**src/rtl/btn_pulse_gen_if.sv**
```systemverilog
// Button front-end signal bundle: raw button in, debounced level and edge pulses out.
// The master side drives the raw button; the slave side is the debouncer.
interface btn_pulse_gen_if;
    logic btn_raw;
    logic btn_level;
    logic press_pulse;
    logic release_pulse;

    modport master (
        output btn_raw,
        input  btn_level,
        input  press_pulse,
        input  release_pulse
    );

    modport slave (
        input  btn_raw,
        output btn_level,
        output press_pulse,
        output release_pulse
    );
endinterface

```
**src/rtl/btn_pulse_gen.sv**
```systemverilog
// Synchronises and debounces a raw push button, emitting single-cycle press/release pulses.
// Optional auto-repeat of press_pulse while held is enabled by defining AUTOREPEAT_EN.
module btn_pulse_gen #(
    parameter int SYNC_STAGES     = 2,
    parameter int DEBOUNCE_CYCLES = 16,
    parameter int REPEAT_DELAY    = 8,
    parameter int REPEAT_PERIOD   = 4
) (
    input  logic            clk,
    input  logic            reset,
    btn_pulse_gen_if.slave  bus
);

    localparam int CNT_W = $clog2(DEBOUNCE_CYCLES + 1);
    localparam logic [CNT_W-1:0] CNT_LAST = CNT_W'(DEBOUNCE_CYCLES - 1);

    typedef enum logic [1:0] {
        IDLE,
        PRESS_WAIT,
        HELD,
        RELEASE_WAIT
    } state_e;

    generate
        if (SYNC_STAGES < 2)     begin : g_bad_sync   $error("SYNC_STAGES must be >= 2");     end
        if (DEBOUNCE_CYCLES < 2) begin : g_bad_deb    $error("DEBOUNCE_CYCLES must be >= 2"); end
        if (REPEAT_DELAY < 2)    begin : g_bad_delay  $error("REPEAT_DELAY must be >= 2");    end
        if (REPEAT_PERIOD < 2)   begin : g_bad_period $error("REPEAT_PERIOD must be >= 2");   end
    endgenerate

    logic [SYNC_STAGES-1:0] sync_q;
    logic                   btn_s;
    state_e                 state_q, state_d;
    logic [CNT_W-1:0]       cnt_q, cnt_d;
    logic                   level_q, level_d;
    logic                   press_q, press_d;
    logic                   release_q, release_d;
    logic                   repeat_hit;

    always_ff @(posedge clk) begin
        if (!reset) begin
            sync_q <= '0;
        end else begin
            sync_q <= {sync_q[SYNC_STAGES-2:0], bus.btn_raw};
        end
    end

    assign btn_s = sync_q[SYNC_STAGES-1];

    // Outputs are registered alongside the state so level and pulse move on the same edge.
    always_ff @(posedge clk) begin
        if (!reset) begin
            state_q   <= IDLE;
            cnt_q     <= '0;
            level_q   <= 1'b0;
            press_q   <= 1'b0;
            release_q <= 1'b0;
        end else begin
            state_q   <= state_d;
            cnt_q     <= cnt_d;
            level_q   <= level_d;
            press_q   <= press_d;
            release_q <= release_d;
        end
    end

    always_comb begin
        state_d = state_q;
        cnt_d   = cnt_q;
        case (state_q)
            IDLE: begin
                if (btn_s) begin
                    state_d = PRESS_WAIT;
                    cnt_d   = CNT_W'(1);
                end
            end
            PRESS_WAIT: begin
                if (!btn_s) begin
                    state_d = IDLE;
                    cnt_d   = '0;
                end else if (cnt_q == CNT_LAST) begin
                    state_d = HELD;
                    cnt_d   = '0;
                end else if (cnt_q < CNT_LAST) begin
                    cnt_d = cnt_q + CNT_W'(1);
                end
            end
            HELD: begin
                if (!btn_s) begin
                    state_d = RELEASE_WAIT;
                    cnt_d   = CNT_W'(1);
                end
            end
            RELEASE_WAIT: begin
                if (btn_s) begin
                    state_d = HELD;
                    cnt_d   = '0;
                end else if (cnt_q == CNT_LAST) begin
                    state_d = IDLE;
                    cnt_d   = '0;
                end else if (cnt_q < CNT_LAST) begin
                    cnt_d = cnt_q + CNT_W'(1);
                end
            end
            default: begin
                state_d = IDLE;
                cnt_d   = '0;
            end
        endcase
    end

    always_comb begin
        press_d   = ((state_q == PRESS_WAIT) && btn_s && (cnt_q == CNT_LAST)) || repeat_hit;
        release_d = (state_q == RELEASE_WAIT) && !btn_s && (cnt_q == CNT_LAST);
        level_d   = (state_d == HELD) || (state_d == RELEASE_WAIT);
    end

`ifdef AUTOREPEAT_EN
    localparam int RMAX   = (REPEAT_DELAY > REPEAT_PERIOD) ? REPEAT_DELAY : REPEAT_PERIOD;
    localparam int RCNT_W = $clog2(RMAX + 1);

    logic [RCNT_W-1:0] rcnt_q, rcnt_d;
    logic [RCNT_W-1:0] rtarget;
    logic              rep_q, rep_d;

    always_ff @(posedge clk) begin
        if (!reset) begin
            rcnt_q <= '0;
            rep_q  <= 1'b0;
        end else begin
            rcnt_q <= rcnt_d;
            rep_q  <= rep_d;
        end
    end

    // rep_q switches the target from the initial delay to the steady repeat period.
    always_comb begin
        rcnt_d     = rcnt_q;
        rep_d      = rep_q;
        repeat_hit = 1'b0;
        rtarget    = rep_q ? RCNT_W'(REPEAT_PERIOD - 1) : RCNT_W'(REPEAT_DELAY - 1);
        if ((state_q == PRESS_WAIT) && (state_d == HELD)) begin
            rcnt_d = '0;
            rep_d  = 1'b0;
        end else if (state_d == IDLE) begin
            rcnt_d = '0;
            rep_d  = 1'b0;
        end else if ((state_q == HELD) && btn_s) begin
            if (rcnt_q == rtarget) begin
                repeat_hit = 1'b1;
                rcnt_d     = '0;
                rep_d      = 1'b1;
            end else begin
                rcnt_d = rcnt_q + RCNT_W'(1);
            end
        end
    end
`else
    assign repeat_hit = 1'b0;
`endif

    assign bus.btn_level     = level_q;
    assign bus.press_pulse   = press_q;
    assign bus.release_pulse = release_q;

endmodule

```
**src/flat_wrapper.sv**
```systemverilog
// flat-port wrapper written by rule: the top's interface ports become plain ports
module btn_pulse_gen_flat 
#(
    parameter int SYNC_STAGES     = 2,
    parameter int DEBOUNCE_CYCLES = 16,
    parameter int REPEAT_DELAY    = 8,
    parameter int REPEAT_PERIOD   = 4
)
  (clk, reset, bus_btn_raw, bus_btn_level, bus_press_pulse, bus_release_pulse);
  btn_pulse_gen_if bus_i ();
  input  logic clk;
  input  logic reset;
  input wire logic [$bits(bus_i.btn_raw)-1:0] bus_btn_raw;
  output wire logic [$bits(bus_i.btn_level)-1:0] bus_btn_level;
  output wire logic [$bits(bus_i.press_pulse)-1:0] bus_press_pulse;
  output wire logic [$bits(bus_i.release_pulse)-1:0] bus_release_pulse;
  assign bus_i.btn_raw = bus_btn_raw;
  assign bus_btn_level = bus_i.btn_level;
  assign bus_press_pulse = bus_i.press_pulse;
  assign bus_release_pulse = bus_i.release_pulse;
  btn_pulse_gen #(.SYNC_STAGES(SYNC_STAGES), .DEBOUNCE_CYCLES(DEBOUNCE_CYCLES), .REPEAT_DELAY(REPEAT_DELAY), .REPEAT_PERIOD(REPEAT_PERIOD)) u_core (.clk(clk), .reset(reset), .bus(bus_i));
endmodule
```
**config.mk**
```make
export PLATFORM = ihp-sg13g2
export DESIGN_NAME = btn_pulse_gen_flat
export DESIGN_NICKNAME = d
export VERILOG_FILES = /design/src/rtl/btn_pulse_gen_if.sv /design/src/rtl/btn_pulse_gen.sv /design/src/flat_wrapper.sv
export SDC_FILE = /design/constraint.sdc
export NUM_CORES = 1
export LEC_CHECK = 0
export BUFFER_PORTS_ARGS = -buffer_cell sg13g2_buf_2
export CORE_AREA = 20 20 83 86
export DETAILED_ROUTE_END_ITERATION = 12
export DIE_AREA = 0 0 103 106
export PLACE_DENSITY_LB_ADDON = 0.1
export RECOVER_POWER = 50
export SYNTH_ARGS = -nofsm -noshare
export SYNTH_HDL_FRONTEND = slang
export SYNTH_SLANG_ARGS = --single-unit
export TNS_END_PERCENT = 1
```
**constraint.sdc**
```tcl
create_clock -name clk -period 1 [get_ports clk]
set_input_delay 0.3 -clock clk [delete_from_list [all_inputs] [get_ports clk]]
set_output_delay 0.3 -clock clk [all_outputs]
set_load 0.01 [all_outputs]
```
# == Yosys cells after proc, flatten, opt, wreduce, memory -nomap -nowiden ==
# Index checks and enable logic that the tools add are counted.
# word_totals
out_inout_bits,3
reg_bits,12
# op_classes
order_cmp,1
add_sub_neg,1
n_reduce_logical,8
eq_ne,8
muxes,14
# op_table
op,n
5-bit two-way mux,6
5-bit one-hot mux with 4 select lines,1
2-bit two-way mux,6
2-bit equality test (second input constant),4
2-bit one-hot mux with 4 select lines,1
5-bit by 1-bit adder with 5-bit output (second input constant),1
5-bit by 4-bit equality test with 1-bit output (second input constant),1
5-bit by 4-bit less-than comparator with 1-bit output (second input constant),1
1-bit logical AND,4
2-bit by 1-bit equality test with 1-bit output (second input constant),1
2-bit zero test,1
2-bit by 1-bit inequality test with 1-bit output (second input constant),1
2-bit inequality test (second input constant),1
2-bit AND reduction,1
1-bit zero test,1
1-bit logical OR,1

# == Depth between registers and ports, before layout ==
# Gate-level depths: netlist of run 1.
# logic_depth
word_depth,6
mapped_depth,4

# == Worst setup path before layout of run 1 ==
# OpenSTA, ideal clock, no wires.
# synth_path
path_kind,register to register
start,"register, netlist name u_core.bus.btn_level"
end,register u_core.cnt_q[4]
required_ns,0.882
arrival_time_ns,0.778
stages_incl_launch_ff,5
setup_ns,0.118
path_slack_ns,0.104
path_cell_list,dfrbpq_1 > xor2_1 > and2_2 > or2_1 > and3_1
# synth_rtl
item,line,rtl
"end signal, assigned",btn_pulse_gen.sv:60,cnt_q <= cnt_d;
"end, declared",btn_pulse_gen.sv:34,"logic [CNT_W-1:0] cnt_q, cnt_d;"

# == Worst setup path after layout of run 1 ==
# layout_path
start,register u_core.sync_q[1]
end,register u_core.cnt_q[4]
# layout_via
elab_chain_len,2
word_cells_on_any_way,6
cone_classes,eq/ne: 2; mux: 3; reduce/logical: 1
# layout_lines
item,line,rtl
"start, declared",btn_pulse_gen.sv:31,logic [SYNC_STAGES-1:0] sync_q;
"start signal, assigned",btn_pulse_gen.sv:44,"sync_q <= {sync_q[SYNC_STAGES-2:0], bus.btn_raw};"
5-bit two-way mux (tied with other cells),btn_pulse_gen.sv:95,if (btn_s) begin
5-bit one-hot mux with 4 select lines / 2-bit AND reduction (equally long branches),--,
# Parallel ways exist; a longest one is shown, timed or not.
# A chain may end at the register's enable or synchronous reset.

==> results of run 1 <==
## synthesized netlist by cell type (2+ instances only)
library cell	count
o21ai_1	4
inv_1	4
nor3_1	2
nand2_1	6
nand3_1	6
nor2_1	4
and2_1	2
a21oi_1	4
dfrbpq_1	11
nor2b_1	3
## state kept, by name, indices dropped and copies added (netlist names)
name / flops
u_core.bus.press_pulse: 1
u_core.state_q: 1
u_core.bus.btn_level: 1
u_core.bus.release_pulse: 1
u_core.cnt_q: 5
u_core.sync_q: 2
## area by class of cell
cell class | instances | area, um2
clock inverters | 1 | 5.443
clock buffers | 3 | 27.22
flip-flops and latches | 11 | 538.9
tie cells | 11 | 79.83
inverters | 4 | 21.77
fillers | 267 | 2674
multi-input cells | 39 | 357.4
repair buffers | 9 | 68.95
## placed cells by master, fill, tap and decap left out
cell type / n
dfrbpq_1: 11
tiehi: 11
buf_1: 7
nand3_1: 6
nand2_1: 6
inv_1: 5
buf_2: 5
nor2_1: 4
a21oi_1: 4
o21ai_1: 4
and2_1: 3
nor2b_1: 3
nor3_1: 2
xor2_1: 1
nand3b_1: 1
a22oi_1: 1
or2_1: 1
and3_1: 1
nand4_1: 1
or4_1: 1
## layer usage
metal   up-vias  GRT usage  share of wire
Metal2      183    0.05195           0.53
Metal5        -          0              0
Metal1      231          -              -
Metal3        6    0.03259           0.46
Metal4        0          0          0.017
## final timing paths
| path | start | endpoint | cells past startpoint |
|---|---|---|---|
| worst max-delay path | u_core.sync_q[1] | u_core.cnt_q[4] | 4 |
| worst min register to register | u_core.sync_q[0] | u_core.sync_q[1] | 1 |
| worst min-delay path | u_core.sync_q[0] | u_core.sync_q[1] | 1 |
| worst max register to register | u_core.sync_q[1] | u_core.cnt_q[4] | 4 |
## report_power, final
group           total, W  internal, W  switching [W]
Clock           0.000156    0.0000631      0.0000926
Combinational  0.0000242   0.00000826      0.0000160
Sequential      0.000600     0.000597     0.00000343
Total           0.000780     0.000668       0.000112
## metrics by stage
| stage | setup WS [ps] | std cells | hold WS [ps] | utilization |
|---|---|---|---|---|
| after floorplan | 104.2 | 66 | 249.0 | - |
| after global placement | 87.05 | 74 | 250.7 | 0.2846 |
| after detailed placement | 120.5 | 74 | 254.0 | 0.2846 |
| after CTS | 94.09 | 78 | 276.4 | 0.2933 |
| after global routing | 30.13 | 78 | 273.5 | 0.2913 |
| final | 83.75 | 78 | 271.7 | 0.2913 |
## critical path, cell delays in order (launching register included)
cell	delay, ps
dfrbpq_1	220
xor2_1	190
and2_1	180
or2_1	100
and3_1	120
## cell families (layout without fill, tap and decap cells)
| family | after synthesis | in the layout | synth area share |
|---|---|---|---|
| AND/OR/NAND/NOR | 29 | 29 | 0.2796 |
| flip-flops | 11 | 11 | 0.5767 |
| AO/OA/AOI/OAI | 9 | 9 | 0.08928 |
| buffers and inverters | 5 | 17 | 0.03107 |
| other | 1 | 11 | 0.007767 |
| XOR/XNOR | 1 | 1 | 0.01553 |
==> flow_metrics.py, run 1 <==
metrics = {
    "layout": {
        "final_nets": 82,
        "finish.instance_area_mm2": 0.001100,
        "drive_gt1_frac": 0.06410,
        "diodes": 0,
        "areaGrowthSynthToFinish_pct": 17.67,
    },
    "clock_network": {
        "cts.root.buffer_cell": "buf_2",
        "postCtsSetupBuffers": 0,
        "clock_path_buffers": 2,
        "cts.sinks": 11,
        "clkTransAtPathRegs_ps": 70,
        "cts_resized": 0,
        "cts_hold_buf": 0,
        "cts.htree.levels": 1,
        "clkLatencyLatePin_ps": 170,
        "cts_tree": "built",
        "cts_buffers": 3,
    },
    "synthesis": {
        "netlist_area_um2": 934.4,
        "yosysUniqueCellTypes": 20,
        "yosys.area.top_type": "dfrbpq_1",
        "netlist_instances": 56,
        "yosysTopAreaCellShare": 0.5767,
        "synthTopCellsByArea": "dfrbpq_1 (58%), nand3_1 (5.8%), nand2_1 (4.7%)",
        "ys_warn_count": 1,
        "ys_ff_latch": 11,
        "synth_flop_cell": "dfrbpq_1",
        "yosysSeqAreaShare": 0.5767,
        "synth.avg_cell_area_um2": 16.69,
    },
    "sta": {
        "slew_viol_final": 0,
        "drv_fanout": 0,
        "maxSlewHeadroom": 0.9321,
        "hold_violations": 0,
        "fin_setup_tns_ps": 0,
        "fmax_ghz": 1.091,
        "min_period_over_period": 0.9163,
        "rsz0062_at_grt": "false",
        "finalSetupViolCount": 0,
        "skew_ps": 6.698,
        "tightest_slew_ps": 170.3,
        "layout_min_cycle_time_ps": 916.3,
    },
    "drt": {
        "viasPerCell": 5.385,
        "wl_um": 1439,
        "drtAntennaViolNets": 0,
        "wl_metal4_um": 25,
        "wl_metal2_um": 757,
        "num_vias": 420,
        "wl_metal3_um": 656,
        "dr.pass1.iters": 2,
        "initialDrtViolationCount": 27,
        "wl_per_cell_um": 18.45,
        "drc": 0,
    },
    "power": {
        "power.leakage_nw": 166.8,
        "p_per_area_mw_per_mm2": 709.8,
        "ir_drop_mv": 2.914,
        "power_w": 0.0007805,
    },
    "setup_path": {
        "cp-start-kind": "flip-flop",
        "crit_fanout": 5,
        "crit_type": "reg -> reg",
        "worstPathArrival_ps": 970,
        "reg2reg_slack_ps": 80,
        "required_ps": 1050,
        "endpoint_kind": "flip-flop",
    },
    "min_path": {
        "hold_class": "reg -> reg",
    },
    "placement": {
        "gp_congestion": 0.4531,
        "hpwlAfterDp_um": 1107,
        "placed_area_mm2": 0.001074,
        "port_buffers": 5,
    },
    "floorplan": {
        "die_h_um": 106,
        "core_mm2": 0.003774,
        "taps": 0,
        "ios": 6,
        "dieArea_mm2": 0.01092,
        "die_w_um": 103,
        "fp-row-count": 16,
        "initial_core_util": 0.2476,
    },
    "global_route": {
        "grt_remaining_overflow": 0,
        "grt_pass1_vias": 409,
        "antenna_found_initial": 0,
        "grt_pass1_wl_um": 2354,
        "grt_max_degree": 7,
        "grt_use_total": 0.02042,
    },
    "status": {
        "outcome": "finished clean",
    },
    "job": {
        "drv_cap": 0,
    },
}
No activity file was read; power rests on OpenSTA's default activity.
==> run 2, diff against run 1 <==
- BUFFER_PORTS_ARGS: -buffer_cell sg13g2_buf_2 -> default
- DONT_BUFFER_PORTS: default -> 1
- GPL_TIMING_DRIVEN: default -> 0
==> flow_metrics.py, run 2 (same netlist as run 1, synthesis figures left out) <==
metrics = {
    "layout": {
        "drive_gt1_frac": 0.08000,
        "mostFrequentLayoutCell": "tiehi",
        "layout_common_cells": "tiehi (11), dfrbpq_1 (10), nand3_1 (6), buf_1 (6), nand2_1 (6)",
        "top_regs": "u_core.cnt_q: 5 flops, u_core.sync_q: 2 flops",
        "diodes": 0,
        "largest_register": "u_core.cnt_q",
        "final_nets": 79,
        "finish.instance_area_mm2": 0.001081,
        "instances_no_fill": 75,
        "nFillCells": 267,
        "areaGrowthSynthToFinish_pct": 15.73,
        "largest_register_ffs": 5,
    },
    "setup_path": {
        "crit_fanout": 5,
        "endpoint_kind": "flip-flop",
        "reg2reg_slack_ps": 80,
        "cpPeakStageDelay_ps": 240,
        "r2r_end": "u_core.cnt_q[3]",
        "reg2reg_depth": 5,
        "crit_type": "reg -> reg",
        "r2r_start": "u_core.bus.btn_level",
        "worstPathArrival_ps": 980,
        "cp_cell_sequence": "xor2_1 -> buf_1 -> nand2_1 -> or4_1 -> nand3_1",
        "cp_slowest_cell": "dfrbpq_2",
        "required_ps": 1070,
        "cp-start-kind": "flip-flop",
    },
    "clock_network": {
        "clkTransAtPathRegs_ps": 80,
        "cts.root.buffer_cell": "buf_2",
        "cts_tree": "built",
        "cts_buffers": 3,
        "cts_hold_buf": 0,
        "cts.htree.levels": 1,
        "cts.sinks": 11,
        "clkLatencyLatePin_ps": 180,
        "clock_path_buffers": 2,
    },
    "sta": {
        "hold_ws_ps": 214.9,
        "fmax_ghz": 1.089,
        "layout_min_cycle_time_ps": 917.9,
        "tightest_slew_ps": 158.6,
        "finalSetupViolCount": 0,
        "maxSlewHeadroom": 0.9367,
        "drv_fanout": 0,
        "slew_viol_final": 0,
        "skew_ps": 11.96,
        "final.setup.worst_slack_ps": 82.08,
        "rsz0062_at_grt": "false",
        "hold_violations": 0,
        "min_period_over_period": 0.9179,
    },
    "floorplan": {
        "dieArea_mm2": 0.01092,
        "initial_core_util": 0.2476,
        "taps": 0,
        "fp-row-count": 16,
        "ios": 6,
        "die_h_um": 106,
        "die_w_um": 103,
        "core_mm2": 0.003774,
    },
    "min_path": {
        "hp-start": "bus_btn_raw",
        "hold_class": "in -> reg",
        "whs_endpoint": "u_core.sync_q[0]",
        "min_path_cells": 1,
    },
    "status": {
        "outcome": "finished clean",
    },
    "global_route": {
        "antenna_found_initial": 0,
        "grt_remaining_overflow": 0,
        "grt_max_degree": 9,
        "grt_pass1_vias": 406,
        "grt_pass1_wl_um": 2325,
        "grt_use_total": 0.02042,
    },
    "power": {
        "p_per_area_mw_per_mm2": 730.2,
        "ir_drop_mv": 2.583,
        "power.leakage_nw": 168.2,
        "power_w": 0.0007896,
    },
    "placement": {
        "gp_congestion": 0.4563,
        "dp.cells": 67,
        "dpl_worst_slack_ps": -74.87,
        "port_buffers": 0,
        "placed_area_mm2": 0.001014,
        "hpwlAfterDp_um": 1027,
    },
    "drt": {
        "num_vias": 394,
        "initialDrtViolationCount": 23,
        "wl_per_cell_um": 19.40,
        "drtAntennaViolNets": 0,
        "dr.pass1.iters": 4,
        "wl_um": 1455,
        "viasPerCell": 5.253,
        "drc": 0,
    },
    "job": {
        "drv_cap": 0,
    },
}
-- run 2: cell count changes in the layout (fill, tap and decap cells not counted) --
| cell | before | now |
|---|---|---|
| buf_1 | 7 | 6 |
| dfrbpq_2 | 0 | 1 |
| and2_2 | 0 | 1 |
| nor2_1 | 4 | 3 |
| and2_1 | 3 | 2 |
| buf_2 | 5 | 3 |
| nor2_2 | 0 | 1 |
| dfrbpq_1 | 11 | 10 |
-- run 2: cell type report --
class,instances,area (um2),share of cell area
sequential,11,540.7,0.5000
multi-input combinational,39,362.9,0.3356
tie,11,79.83,0.07383
timing repair buffer,5,36.29,0.03356
clock buffer,3,27.22,0.02517
inverter,4,21.77,0.02013
buffer,1,7.258,0.006711
clock inverter,1,5.443,0.005034
-- run 2: per-layer routing --
metal,global-route usage,wire length [um]
Metal5,0,0
Metal4,0.0004598,24
Metal3,0.03028,618
Metal2,0.05471,812
-- run 2: worst max path at each step --
stage | startpoint | endpoint | slack (ps) | cells after the start
after floorplan | u_core.bus.btn_level | u_core.cnt_q[4] | 100 | 4
after global placement | u_core.bus.btn_level | u_core.cnt_q[4] | -40 | 4
after detailed placement | reset | u_core.cnt_q[3] | -70 | 5
after CTS | u_core.bus.btn_level | u_core.cnt_q[4] | 4 | 4
after global routing | u_core.bus.btn_level | u_core.cnt_q[3] | 10 | 5
final | u_core.bus.btn_level | u_core.cnt_q[3] | 80 | 5
-- run 2: per-stage QoR --
stage / setup TNS [ps] / util
2_1_floorplan: 0 / -
3_3_place_gp: -41.64 / 0.2668
3_5_place_dp: -117.1 / 0.2688
4_1_cts: 0 / 0.2793
5_1_grt: 0 / 0.2865
6_report: 0 / 0.2865
-- run 2: worst max-delay path: cells and delay by family (launching register included) --
family | cells | cell delay [ps]
xor gates and xnor gates | 1 | 160
buffers and inverters | 1 | 120
DFF | 1 | 240
and+or+nand+nor | 3 | 290
-- run 2: repair_timing --
| action | CTS | global route |
|---|---|---|
| gates resized for setup | 0 | 2 |
| pin swaps | 1 | 2 |
| endpoints found under the setup margin | 4 | 6 |
| setup buffers | 1 | 3 |
-- run 2: where the power goes --
part / total [W] / switching (W) / internal [W]
Clock: 0.000165 / 0.000101 / 0.0000633
Sequential: 0.000600 / 0.00000369 / 0.000596
Combinational: 0.0000248 / 0.0000167 / 0.00000807
==> run 3, diff against run 2 <==
- MAX_ROUTING_LAYER: default -> Metal4
==> flow_metrics.py, run 3 (same netlist as run 1, synthesis figures left out) <==
metrics = {
    "layout": {
        "fin_util": 0.2837,
        "finish.instance_area_mm2": 0.001071,
        "areaGrowthSynthToFinish_pct": 14.56,
        "mostFrequentLayoutCell": "tiehi",
        "diodes": 0,
        "top_regs": "u_core.cnt_q: 5 flops, u_core.sync_q: 2 flops",
        "final_nets": 78,
        "instances_no_fill": 74,
        "largest_register": "u_core.cnt_q",
        "drive_gt1_frac": 0.06757,
        "nFillCells": 269,
        "largest_register_ffs": 5,
        "layout_common_cells": "tiehi (11), dfrbpq_1 (10), nand3_1 (6), nand2_1 (6)",
    },
    "placement": {
        "placed_area_mm2": 0.001014,
        "gp_congestion": 0.5574,
        "port_buffers": 0,
        "hpwlAfterDp_um": 1027,
        "dp.cells": 67,
    },
    "floorplan": {
        "die_h_um": 106,
        "core_mm2": 0.003774,
        "initial_core_util": 0.2476,
        "die_w_um": 103,
        "fp-row-count": 16,
        "dieArea_mm2": 0.01092,
        "ios": 6,
        "taps": 0,
    },
    "power": {
        "ir_drop_mv": 2.578,
        "seqPwrFrac": 0.761,
        "p_per_area_mw_per_mm2": 736.7,
        "comb_power_share": 0.030,
        "power.leakage_nw": 168.3,
        "clockPowerShare": 0.210,
        "power.internal_w": 0.0006670,
        "power_w": 0.0007887,
        "p_sw_w": 0.0001215,
        "swShare": 0.1540,
    },
    "global_route": {
        "grt_use_total": 0.02897,
        "antenna_found_initial": 0,
        "grt_pass1_vias": 408,
        "grt_remaining_overflow": 0,
        "grt_pass1_wl_um": 2347,
        "grt_max_degree": 9,
    },
    "setup_path": {
        "path_delay_family": "simple AND/OR/NAND/NOR gates",
        "crit_type": "reg -> reg",
        "worstPathArrival_ps": 990,
        "crit_fanout": 5,
        "cp_cell_sequence": "xor2_1 -> and2_2 -> or2_1 -> and3_1",
        "cp_slowest_cell": "dfrbpq_2",
        "cp-start-kind": "flip-flop",
        "cpPeakStageDelay_ps": 240,
        "required_ps": 1070,
        "endpoint_kind": "flip-flop",
        "crit_buf_inv": 0,
    },
    "drt": {
        "wl_um": 1453,
        "viasPerCell": 5.284,
        "drc": 0,
        "drtAntennaViolNets": 0,
        "dr.pass1.iters": 3,
        "wl_per_cell_um": 19.64,
        "num_vias": 391,
        "initialDrtViolationCount": 19,
    },
    "sta": {
        "tightest_slew_ps": 188.4,
        "layout_min_cycle_time_ps": 923.2,
        "hold_violations": 0,
        "min_period_over_period": 0.9232,
        "maxSlewHeadroom": 0.9249,
        "fmax_ghz": 1.083,
        "finalSetupViolCount": 0,
        "drv_fanout": 0,
        "skew_ps": 12.46,
        "slew_viol_final": 0,
        "hold_ws_ps": 214.0,
        "rsz0062_at_grt": "false",
    },
    "clock_network": {
        "cts_tree": "built",
        "clkLatencyLatePin_ps": 180,
        "cts.sinks": 11,
        "cts.htree.levels": 1,
        "clock_path_buffers": 2,
        "cts.root.buffer_cell": "buf_2",
        "clkTransAtPathRegs_ps": 80,
        "cts_buffers": 3,
    },
    "status": {
        "outcome": "finished clean",
    },
    "min_path": {
        "hold_class": "in -> reg",
    },
    "job": {
        "drv_cap": 0,
    },
}
==> run 3: cell count changes in the layout (fill, tap and decap cells not counted) <==
cell,change
buf_1,-1
nor2_2,-1
nor2_1,+1
==> run 3: per-stage QoR <==
step	setup TNS [ps]	worst slack, ps
after floorplan	0	104.2
after global placement	-41.64	-38.65
after detailed placement	-117.1	-74.87
after CTS	0	3.999
after global routing	0	6.379
final	0	76.81
==> run 3: final timing paths <==
kind / from / end / slack (ps) / cells after the start
min: bus_btn_raw / u_core.sync_q[0] / 210 / 1
max: u_core.bus.btn_level / u_core.cnt_q[4] / 80 / 4
min reg2reg: u_core.sync_q[0] / u_core.sync_q[1] / 270 / 1
max reg2reg: u_core.bus.btn_level / u_core.cnt_q[4] / 80 / 4
==> run 3: worst register-to-register path: cells and delay by family, from the launching register on <==
family        cells  stage delay, ps
xor+xnor          1             190
flops             1             240
simple gates      3             390
==> run 3: layout make-up <==
cell class / count / area [um2] / share of cell area
timing repair buffer: 4 / 29.03 / 0.02712
multi-input combinational: 39 / 359.3 / 0.3356
inverter: 4 / 21.77 / 0.02034
clock buffer: 3 / 27.22 / 0.02542
clock inverter: 1 / 5.443 / 0.005085
buffer: 1 / 7.258 / 0.006780
sequential: 11 / 540.7 / 0.5051
tie: 11 / 79.83 / 0.07458
==> run 3: power by group through the flow <==
stage / clock network (W) / logic (W) / registers (W)
3_3_place_gp: 0 / 0.0000215 / 0.000612
2_1_floorplan: 0 / 0.0000177 / 0.000611
4_1_cts: 0.000176 / 0.0000234 / 0.000598
5_1_grt: 0.000188 / 0.0000276 / 0.000598
3_5_place_dp: 0 / 0.0000228 / 0.000612
6_report: 0.000165 / 0.0000234 / 0.000600
==> run 3: per-layer routing <==
| layer | track usage | up-vias | wire length, um |
|---|---|---|---|
| Metal2 | 0.05609 | 167 | 834 |
| Metal1 | - | 222 | - |
| Metal5 | - | - | 0 |
| Metal3 | 0.02995 | 2 | 614 |
| Metal4 | 0.0004598 | 0 | 5 |
==> run 3: what timing repair did <==
item                       in CTS  in global routing
hold buffers                    0                  0
pin swaps                       1                  1
setup endpoints to repair       4                  6
setup buffers                   1                  2
resized for setup               0                  1
